==> config.mk <==
export PLATFORM = ihp-sg13g2
export DESIGN_NAME = mem_burst_master
export DESIGN_NICKNAME = d
export VERILOG_FILES = /design/src/rtl/mem_bus_pkg.sv /design/src/rtl/mem_rd_skid.sv /design/src/rtl/mem_burst_master.sv
export SDC_FILE = /design/constraint.sdc
export NUM_CORES = 1
export LEC_CHECK = 0
export BUFFER_PORTS_ARGS = -buffer_cell sg13g2_buf_2
export CAP_MARGIN = 15
export CELL_PAD_IN_SITES_DETAIL_PLACEMENT = 1
export CELL_PAD_IN_SITES_GLOBAL_PLACEMENT = 1
export CORE_UTILIZATION = 41
export DETAILED_ROUTE_END_ITERATION = 10
export HOLD_SLACK_MARGIN = 0.03
export PLACE_DENSITY = 0.87
export SETUP_SLACK_MARGIN = 0.1
export SLEW_MARGIN = 0
export SYNTH_ARGS = -nofsm -noshare
export SYNTH_HDL_FRONTEND = slang
export SYNTH_SLANG_ARGS = --single-unit
==> constraint.sdc <==
create_clock -name clk -period 1.95 [get_ports clk]
set_input_delay 0.2925 -clock clk [delete_from_list [all_inputs] [get_ports clk]]
set_output_delay 0.2925 -clock clk [all_outputs]
set_load 0.03 [all_outputs]
==> src/rtl/mem_bus_pkg.sv <==
// Shared definitions for the single-port memory bus: burst FSM state encoding
// and the default geometry used by both the burst master and slave_memory.
package mem_bus_pkg;

    localparam int DEF_ADDR_WIDTH = 12;
    localparam int DEF_DATA_WIDTH = 8;
    localparam int DEF_MEM_SIZE   = 4096;
    localparam int DEF_LEN_WIDTH  = 8;

    typedef enum logic [1:0] {
        IDLE  = 2'd0,
        WRITE = 2'd1,
        READ  = 2'd2,
        DRAIN = 2'd3
    } burst_state_e;

endpackage

==> src/rtl/mem_rd_skid.sv <==
// One-entry holding register for read beats. A load always wins over a pop,
// so issuing into the slot while it is being emptied keeps one beat per cycle.
module mem_rd_skid #(
    parameter int DATA_WIDTH = 8
) (
    input  logic                  clk,
    input  logic                  rst,
    input  logic                  load_i,
    input  logic [DATA_WIDTH-1:0] data_i,
    input  logic                  ready_i,
    output logic                  valid_o,
    output logic [DATA_WIDTH-1:0] data_o,
    output logic                  free_o
);

    logic                  valid_q;
    logic [DATA_WIDTH-1:0] data_q;

    always_ff @(posedge clk) begin
        if (rst) begin
            valid_q <= 1'b0;
            data_q  <= '0;
        end else if (load_i) begin
            valid_q <= 1'b1;
            data_q  <= data_i;
        end else if (ready_i) begin
            valid_q <= 1'b0;
        end
    end

    assign valid_o = valid_q;
    assign data_o  = data_q;
    // The slot can accept a new beat if it is empty or its beat leaves this cycle.
    assign free_o  = !valid_q || ready_i;

endmodule

==> src/rtl/mem_burst_master.sv <==
// Burst initiator for the single-port slave memory: one access per beat with
// auto-incrementing address. Define MEM_BURST_MASTER_BOUNDS_EN to reject
// commands that would run past MEM_SIZE (err pulse instead of execution).
module mem_burst_master
    import mem_bus_pkg::*;
#(
    parameter int ADDR_WIDTH = DEF_ADDR_WIDTH,
    parameter int DATA_WIDTH = DEF_DATA_WIDTH,
    parameter int MEM_SIZE   = DEF_MEM_SIZE,
    parameter int LEN_WIDTH  = DEF_LEN_WIDTH
) (
    input  logic                  clk,
    input  logic                  rst,
    input  logic                  cmd_valid,
    output logic                  cmd_ready,
    input  logic                  cmd_write,
    input  logic [ADDR_WIDTH-1:0] cmd_addr,
    input  logic [LEN_WIDTH-1:0]  cmd_len,
    input  logic                  wr_valid,
    output logic                  wr_ready,
    input  logic [DATA_WIDTH-1:0] wr_data,
    output logic                  rd_valid,
    input  logic                  rd_ready,
    output logic [DATA_WIDTH-1:0] rd_data,
    output logic                  done,
    output logic                  err,
    output logic                  mem_wen,
    output logic                  mem_ren,
    output logic [ADDR_WIDTH-1:0] mem_addr,
    output logic [DATA_WIDTH-1:0] mem_wdata,
    input  logic [DATA_WIDTH-1:0] mem_rdata
);

    localparam int SUM_W = ADDR_WIDTH + LEN_WIDTH + 1;

`ifdef MEM_BURST_MASTER_BOUNDS_EN
    localparam bit BOUNDS_EN = 1'b1;
`else
    localparam bit BOUNDS_EN = 1'b0;
`endif

    localparam logic [SUM_W-1:0] MEM_LIMIT = SUM_W'(MEM_SIZE);

    burst_state_e          state_q;
    logic [ADDR_WIDTH-1:0] addr_q;
    logic [ADDR_WIDTH-1:0] addr_d;
    logic [LEN_WIDTH-1:0]  cnt_q;
    logic [LEN_WIDTH-1:0]  cnt_d;
    logic                  done_q;
    logic                  err_q;
    logic [SUM_W-1:0]      cmd_end_d;
    logic                  cmd_oob_d;
    logic                  wr_beat;
    logic                  rd_issue;
    logic                  rd_free;

    // End address is computed wide enough that it can never wrap.
    assign cmd_end_d = SUM_W'(cmd_addr) + SUM_W'(cmd_len) + SUM_W'(1);
    assign cmd_oob_d = BOUNDS_EN && (cmd_end_d > MEM_LIMIT);

    assign addr_d = addr_q + ADDR_WIDTH'(1);
    assign cnt_d  = cnt_q - LEN_WIDTH'(1);

    assign cmd_ready = (state_q == IDLE);
    assign wr_ready  = (state_q == WRITE);
    assign wr_beat   = wr_ready && wr_valid;
    assign rd_issue  = (state_q == READ) && rd_free;

    assign mem_wen   = wr_beat;
    assign mem_ren   = rd_issue;
    assign mem_addr  = addr_q;
    assign mem_wdata = wr_data;
    assign done      = done_q;
    assign err       = err_q;

    mem_rd_skid #(
        .DATA_WIDTH(DATA_WIDTH)
    ) u_rd_skid (
        .clk     (clk),
        .rst     (rst),
        .load_i  (rd_issue),
        .data_i  (mem_rdata),
        .ready_i (rd_ready),
        .valid_o (rd_valid),
        .data_o  (rd_data),
        .free_o  (rd_free)
    );

    always_ff @(posedge clk) begin
        if (rst) begin
            state_q <= IDLE;
            addr_q  <= '0;
            cnt_q   <= '0;
            done_q  <= 1'b0;
            err_q   <= 1'b0;
        end else begin
            done_q <= 1'b0;
            err_q  <= 1'b0;
            case (state_q)
                IDLE: begin
                    if (cmd_valid) begin
                        if (cmd_oob_d) begin
                            err_q <= 1'b1;
                        end else begin
                            addr_q  <= cmd_addr;
                            cnt_q   <= cmd_len;
                            state_q <= cmd_write ? WRITE : READ;
                        end
                    end
                end
                WRITE: begin
                    if (wr_beat) begin
                        addr_q <= addr_d;
                        cnt_q  <= cnt_d;
                        if (cnt_q == '0) begin
                            state_q <= IDLE;
                            done_q  <= 1'b1;
                        end
                    end
                end
                READ: begin
                    if (rd_issue) begin
                        addr_q <= addr_d;
                        cnt_q  <= cnt_d;
                        if (cnt_q == '0) begin
                            state_q <= DRAIN;
                        end
                    end
                end
                DRAIN: begin
                    // The last beat already sits in the holding register.
                    if (rd_valid && rd_ready) begin
                        state_q <= IDLE;
                        done_q  <= 1'b1;
                    end
                end
                default: state_q <= IDLE;
            endcase
        end
    end

endmodule

==> flow_summary.json, run 1 <==
{
  "drv_fanout": 0,
  "power.share.sequential_pct": 46.3,
  "syn_inst": 250,
  "cts_sinks": 32,
  "coreArea_mm2": 0.00840,
  "post-cts-setup-buffer-count": 0,
  "diodes": 0,
  "vdd_drop_max_v": 0.00669,
  "cts_tree": "done",
  "dp_cells": 336,
  "tapCellCount": 0,
  "p_int_w": 0.00176,
  "postSynthAreaPerCell_um2": 14.2,
  "via_per_inst": 5.53,
  "cts-buffers-inserted": 9,
  "synth_xor_area_share_pct": 0.816,
  "setup_tns_ns": 0,
  "synth_seq_area_share_pct": 44.0,
  "grt_pass1_wl_um": 12600,
  "required_ns": 2.04,
  "synth_compound_area_share_pct": 21.0,
  "slew-limit-headroom_pct": 85.8,
  "yosysMostFrequentCell": "a21oi_1",
  "fin_crit_ns": 1.47,
  "clockPowerShare_pct": 11.5,
  "status": "complete, no violations",
  "min_path_type": "input port to register",
  "cts_hold_buf": 0,
  "post-route-util_pct": 51.7,
  "cts_htree_levels": 3,
  "fmax_ghz": 0.680,
  "rows": 24,
  "netlist_top_cells_area": "dfrbpq_1, a21oi_1, o21ai_1, nand2_1, nor2_1",
  "synth-simple-area-share_pct": 23.2,
  "grt_usage_pct": 6.97,
  "die_h_um": 128,
  "crit_chain": "buf_1, xnor2_1, buf_1, buf_1, and2_1, o21ai_1, a21oi_1",
  "synth_comb_area_leader": "simple AND/OR/NAND/NOR gates",
  "powerDensity_mw_per_mm2": 643,
  "critPathMostFrequentCell": "buf_1",
  "grt-ovfl-total": 0,
  "clk_path_buf_depth": 2,
  "power_frac_comb_pct": 42.2,
  "clk_pin_slew_ns": 0.04,
  "drtAntennaViolNets": 0,
  "crit_start": "state_q[1]",
  "dieArea_mm2": 0.0164,
  "critPathKind": "register to register",
  "synth_top_area_cell": "dfrbpq_1",
  "cp-end-kind": "register",
  "post_cts_resized": 0,
  "layout.nets": 389,
  "synth_top_area_share_pct": 44.0,
  "grt_pass1_vias": 1965,
  "drtIter0Drc": 78,
  "cp-start-kind": "register",
  "setup_viol": 0,
  "drc": 0,
  "gp_congestion": 0.485,
  "syn_area_mm2": 0.00356,
  "layout.cells.non_filler": 345,
  "hold_violations": 0,
  "ys_warn_count": 1,
  "via_count": 1908,
  "die_w_um": 128,
  "initial_core_util_pct": 42.4,
  "post_drt_wl_per_cell_um": 23.6,
  "io_pins": 77,
  "drv_slew": 0,
  "rsz0062_at_grt": "false",
  "max-cap-violations": 0,
  "cp_max_fo": 8,
  "grt_start_max_net_pins": 9,
  "final_layout_size_suffix_gt1_share_pct": 21.2,
  "tightest_slew_ns": 0.357,
  "syn2layout_area_growth_pct": 22.1,
  "ys_top_cells_by_count": "a21oi_1, dfrbpq_1, o21ai_1, nand2_1, nor2_1",
  "cts_root_buf": "buf_4",
  "regToRegStartpoint": "state_q[1]",
  "finClkSkew_ns": 0.00837,
  "power_leakage_nw": 235,
  "synth_seq_cells": 32,
  "synth.area.mux_share_pct": 1.53,
  "p_sw_w": 0.00103,
  "drt_wl_total_um": 8140,
  "firstDrtPassIters": 4,
  "clock_latency_ns": 0.22,
  "period_share_pct": 75.4,
  "hpwlAfterDp_um": 6480,
  "slowest_stage": "xnor2_1",
  "hold_start": "rst",
  "grt_antenna_before_repair": 0,
  "numPortBuffers": 59,
  "slowest_delay_ns": 0.23,
  "arrival_ns": 1.56,
  "switching_share_pct": 36.9,
  "synth_cell_type_count": 30,
  "synthFlopType": "dfrbpq_1"
}
path summary, 6_finish.rpt:
path / cells past startpoint / slack (ns) / to
worst max register to register: 7 / 0.48 / cnt_q[2]
worst max-delay path: 7 / 0.48 / cnt_q[2]
worst min register to register: 2 / 0.30 / u_rd_skid.data_o[3]
worst min-delay path: 2 / 0.24 / state_q[1]
through the flow:
step,setup slack [ns],area (um^2),total power [W],hold WS [ns]
2_1_floorplan,0.785,3780,0.00220,0.280
3_3_place_gp,0.603,4220,0.00244,0.286
6_report,0.480,4350,0.00280,0.239
5_1_grt,0.316,4350,0.00299,0.225
4_1_cts,0.492,4350,0.00281,0.236
3_5_place_dp,0.526,4220,0.00248,0.291
logic make-up after synthesis:
group | after synthesis
and+or+nand+nor | 96
DFF | 32
muxes | 3
AOI/OAI and AO/OA | 78
xor gates and xnor gates | 2
other | 2
buffers and inverters | 37
sequential cells by signal, summed over array words and instances, names as in the netlist:
register,flops
done,1
u_rd_skid.data_o,8
mem_addr,12
u_rd_skid.valid_o,1
cnt_q,8
state_q,2
power by group through the flow:
stage                     clock network (W)  registers [W]  logic, W
after floorplan                           0        0.00137  0.000825
after global placement                    0        0.00130   0.00114
after detailed placement                  0        0.00130   0.00118
after CTS                          0.000331        0.00130   0.00118
after global routing               0.000355        0.00132   0.00132
final                              0.000321        0.00129   0.00118
per-layer routing:
metal | GRT usage (%) | wire, um
Metal2 | 19.6 | 5000
Metal3 | 9.53 | 3090
Metal4 | 0 | 50
Metal5 | 0 | 0
critical path: cells and delay by family, from the launching register on:
kind / cells / cell delay (ns)
AOI/OAI and AO/OA: 2 / 0.16
xor gates and xnor gates: 1 / 0.23
buffers and inverters: 3 / 0.58
DFF: 1 / 0.22
and+or+nand+nor: 1 / 0.14
cell type report:
cell class                 count  area [um^2]
fill                         629         4060
multi-input combinational    179         1660
sequential                    32         1570
timing repair buffer          79          680
tie                           33          240
clock buffer                   9          131
inverter                      13         70.8
cells in the final DEF (no fill, tap or decap):
cell type and count:
nor4_1 2, xnor2_1 1, nor3_2 1, o21ai_1 29, and2_1 5, nor2_2 2, nor4_2 1, or2_1 7
nand2b_1 6, a221oi_1 4, nand2_2 1, a22oi_1 4, nand3b_1 1, nand2_1 28, a21o_1 3, tielo 1
nor2_1 19, nor2b_1 4, buf_2 59, xor2_1 1, nand3_1 3, buf_1 20, buf_4 9, inv_1 13
a21oi_1 38, tiehi 32, nand4_1 5, nor3_1 11, dfrbpq_1 32, mux2_1 3
No activity file was read; power rests on OpenSTA's default activity.
==> run 2, diff against run 1 <==
CORE_UTILIZATION = 35   (was 41)
PLACE_DENSITY = 0.79   (was 0.87)
clock period = 1.3 ns   (was 1.95 ns; I/O delays follow)
==> flow_summary.json, run 2 (synthesis gave the netlist of run 1 again) <==
{
  "cp-end-kind": "output port",
  "period_share_pct": 84.1,
  "gp_congestion": 0.496,
  "min_path_type": "input port to register",
  "layout.nets": 402,
  "grt_pass1_vias": 2081,
  "whs_endpoint": "u_rd_skid.data_o[5]",
  "via_count": 1886,
  "status": "complete, no violations",
  "tightest_slew_ns": 0.170,
  "numPortBuffers": 59,
  "max-cap-violations": 0,
  "required_ns": 1.11,
  "cp-start-kind": "register",
  "vdd_drop_max_v": 0.0106,
  "hold_violations": 0,
  "hpwlAfterDp_um": 6480,
  "rr_worst_depth": 6,
  "clock_latency_ns": 0.22,
  "coreArea_mm2": 0.00986,
  "drtIter0Drc": 126,
  "r2r_end": "cnt_q[0]",
  "drtAntennaViolNets": 0,
  "powerDensity_mw_per_mm2": 954,
  "initial_core_util_pct": 36.1,
  "critPathKind": "register to output port",
  "die_w_um": 136,
  "cts_tree": "done",
  "hold_start": "mem_rdata[5]",
  "setup_viol": 0,
  "layout.cells.non_filler": 358,
  "io_pins": 77,
  "cts_root_buf": "buf_4",
  "diodes": 0,
  "grt_start_max_net_pins": 9,
  "fmax_ghz": 0.914,
  "via_per_inst": 5.27,
  "rows": 26,
  "min_path_cells": 3,
  "clk_path_buf_depth": 2,
  "grt_antenna_before_repair": 0,
  "rsz0062_at_grt": "false",
  "fin_crit_ns": 1.09,
  "slew-limit-headroom_pct": 93.2,
  "syn2layout_area_growth_pct": 26.2,
  "cts-buffers-inserted": 9,
  "final_layout_size_suffix_gt1_share_pct": 24.0,
  "final_common_cell": "buf_2",
  "drc": 0,
  "grt_pass1_wl_um": 12900,
  "firstDrtPassIters": 4,
  "tapCellCount": 0,
  "clk_pin_slew_ns": 0.04,
  "dp_cells": 348,
  "post_drt_wl_per_cell_um": 22.5,
  "cp_max_fo": 6,
  "layout_common_cells": "buf_2, a21oi_1, tiehi, dfrbpq_1, o21ai_1",
  "grt-ovfl-total": 0,
  "power_leakage_nw": 319,
  "drv_fanout": 0,
  "drt_wl_total_um": 8060,
  "grt_usage_pct": 6.25,
  "r2r_slack_ns": 0.21,
  "cts_htree_levels": 3,
  "die_h_um": 136,
  "drv_slew": 0,
  "finalPower_w": 0.00429,
  "finClkSkew_ns": 0.00790,
  "setup_tns_ns": 0,
  "cts_sinks": 32,
  "dieArea_mm2": 0.0185,
  "regToRegStartpoint": "state_q[0]",
  "arrival_ns": 0.90,
  "largest_reg_flops": 12
}
==> run 2: cell types whose count changed in the layout (fill, tap and decap cells not counted), sizes merged <==
cell  delta
buf     +13
==> run 2: power by group <==
part           switching [W]  total, W  internal (W)
Clock               0.000228  0.000481      0.000253
Combinational        0.00112   0.00186      0.000749
Sequential          0.000191   0.00194       0.00175
Total                0.00153   0.00429       0.00275
==> run 2: layout make-up <==
class | count | area, um^2
multi-input cells | 179 | 1680
repair buffers | 92 | 800
inverters | 13 | 72.6
tie cells | 33 | 240
flip-flops and latches | 32 | 1570
clock buffers | 9 | 131
fillers | 739 | 5370
==> run 2: per-layer routing <==
metal	global-route usage [%]	vias to the layer above	wire length, um
Metal5	0	-	0
Metal1	-	1054	-
Metal4	0	0	142
Metal3	9.10	20	3210
Metal2	16.8	812	4700
==> run 2: worst max path at each step <==
stage                startpoint     endpoint  slack [ns]  depth (start not counted)
floorplan           mem_addr[3]  mem_addr[9]        0.14                          5
global placement     state_q[1]     cnt_q[5]        0.21                          6
detailed placement   state_q[1]     cnt_q[5]        0.15                          6
CTS                  state_q[1]      mem_ren        0.14                          4
global route        mem_addr[0]  mem_addr[9]        0.11                          5
finish               state_q[0]      mem_ren        0.21                          4
==> run 2: critical path, cell delays in order, from the launching register on <==
cell and delay, ns:
dfrbpq_1 0.22, nand2b_2 0.14, nand2b_2 0.13, inv_2 0.06, buf_2 0.12
==> run 2: stage by stage <==
| step | area [um^2] | setup WS, ns | hold WS (ns) | utilization, % |
|---|---|---|---|---|
| after floorplan | 3780 | 0.135 | 0.280 | - |
| after global placement | 4320 | 0.214 | 0.287 | 43.8 |
| after detailed placement | 4320 | 0.151 | 0.290 | 43.8 |
| after CTS | 4460 | 0.139 | 0.132 | 45.2 |
| after global routing | 4490 | 0.107 | 0.120 | 45.6 |
| final | 4490 | 0.206 | 0.142 | 45.6 |
==> run 2: what timing repair did <==
| item | 4_1_cts | 5_1_grt |
|---|---|---|
| pin swaps | 0 | 1 |
| endpoints found under the setup margin | 1 | 17 |
| gates resized for setup | 1 | 8 |
| setup buffers | 1 | 0 |
| hold buffers | 0 | 0 |
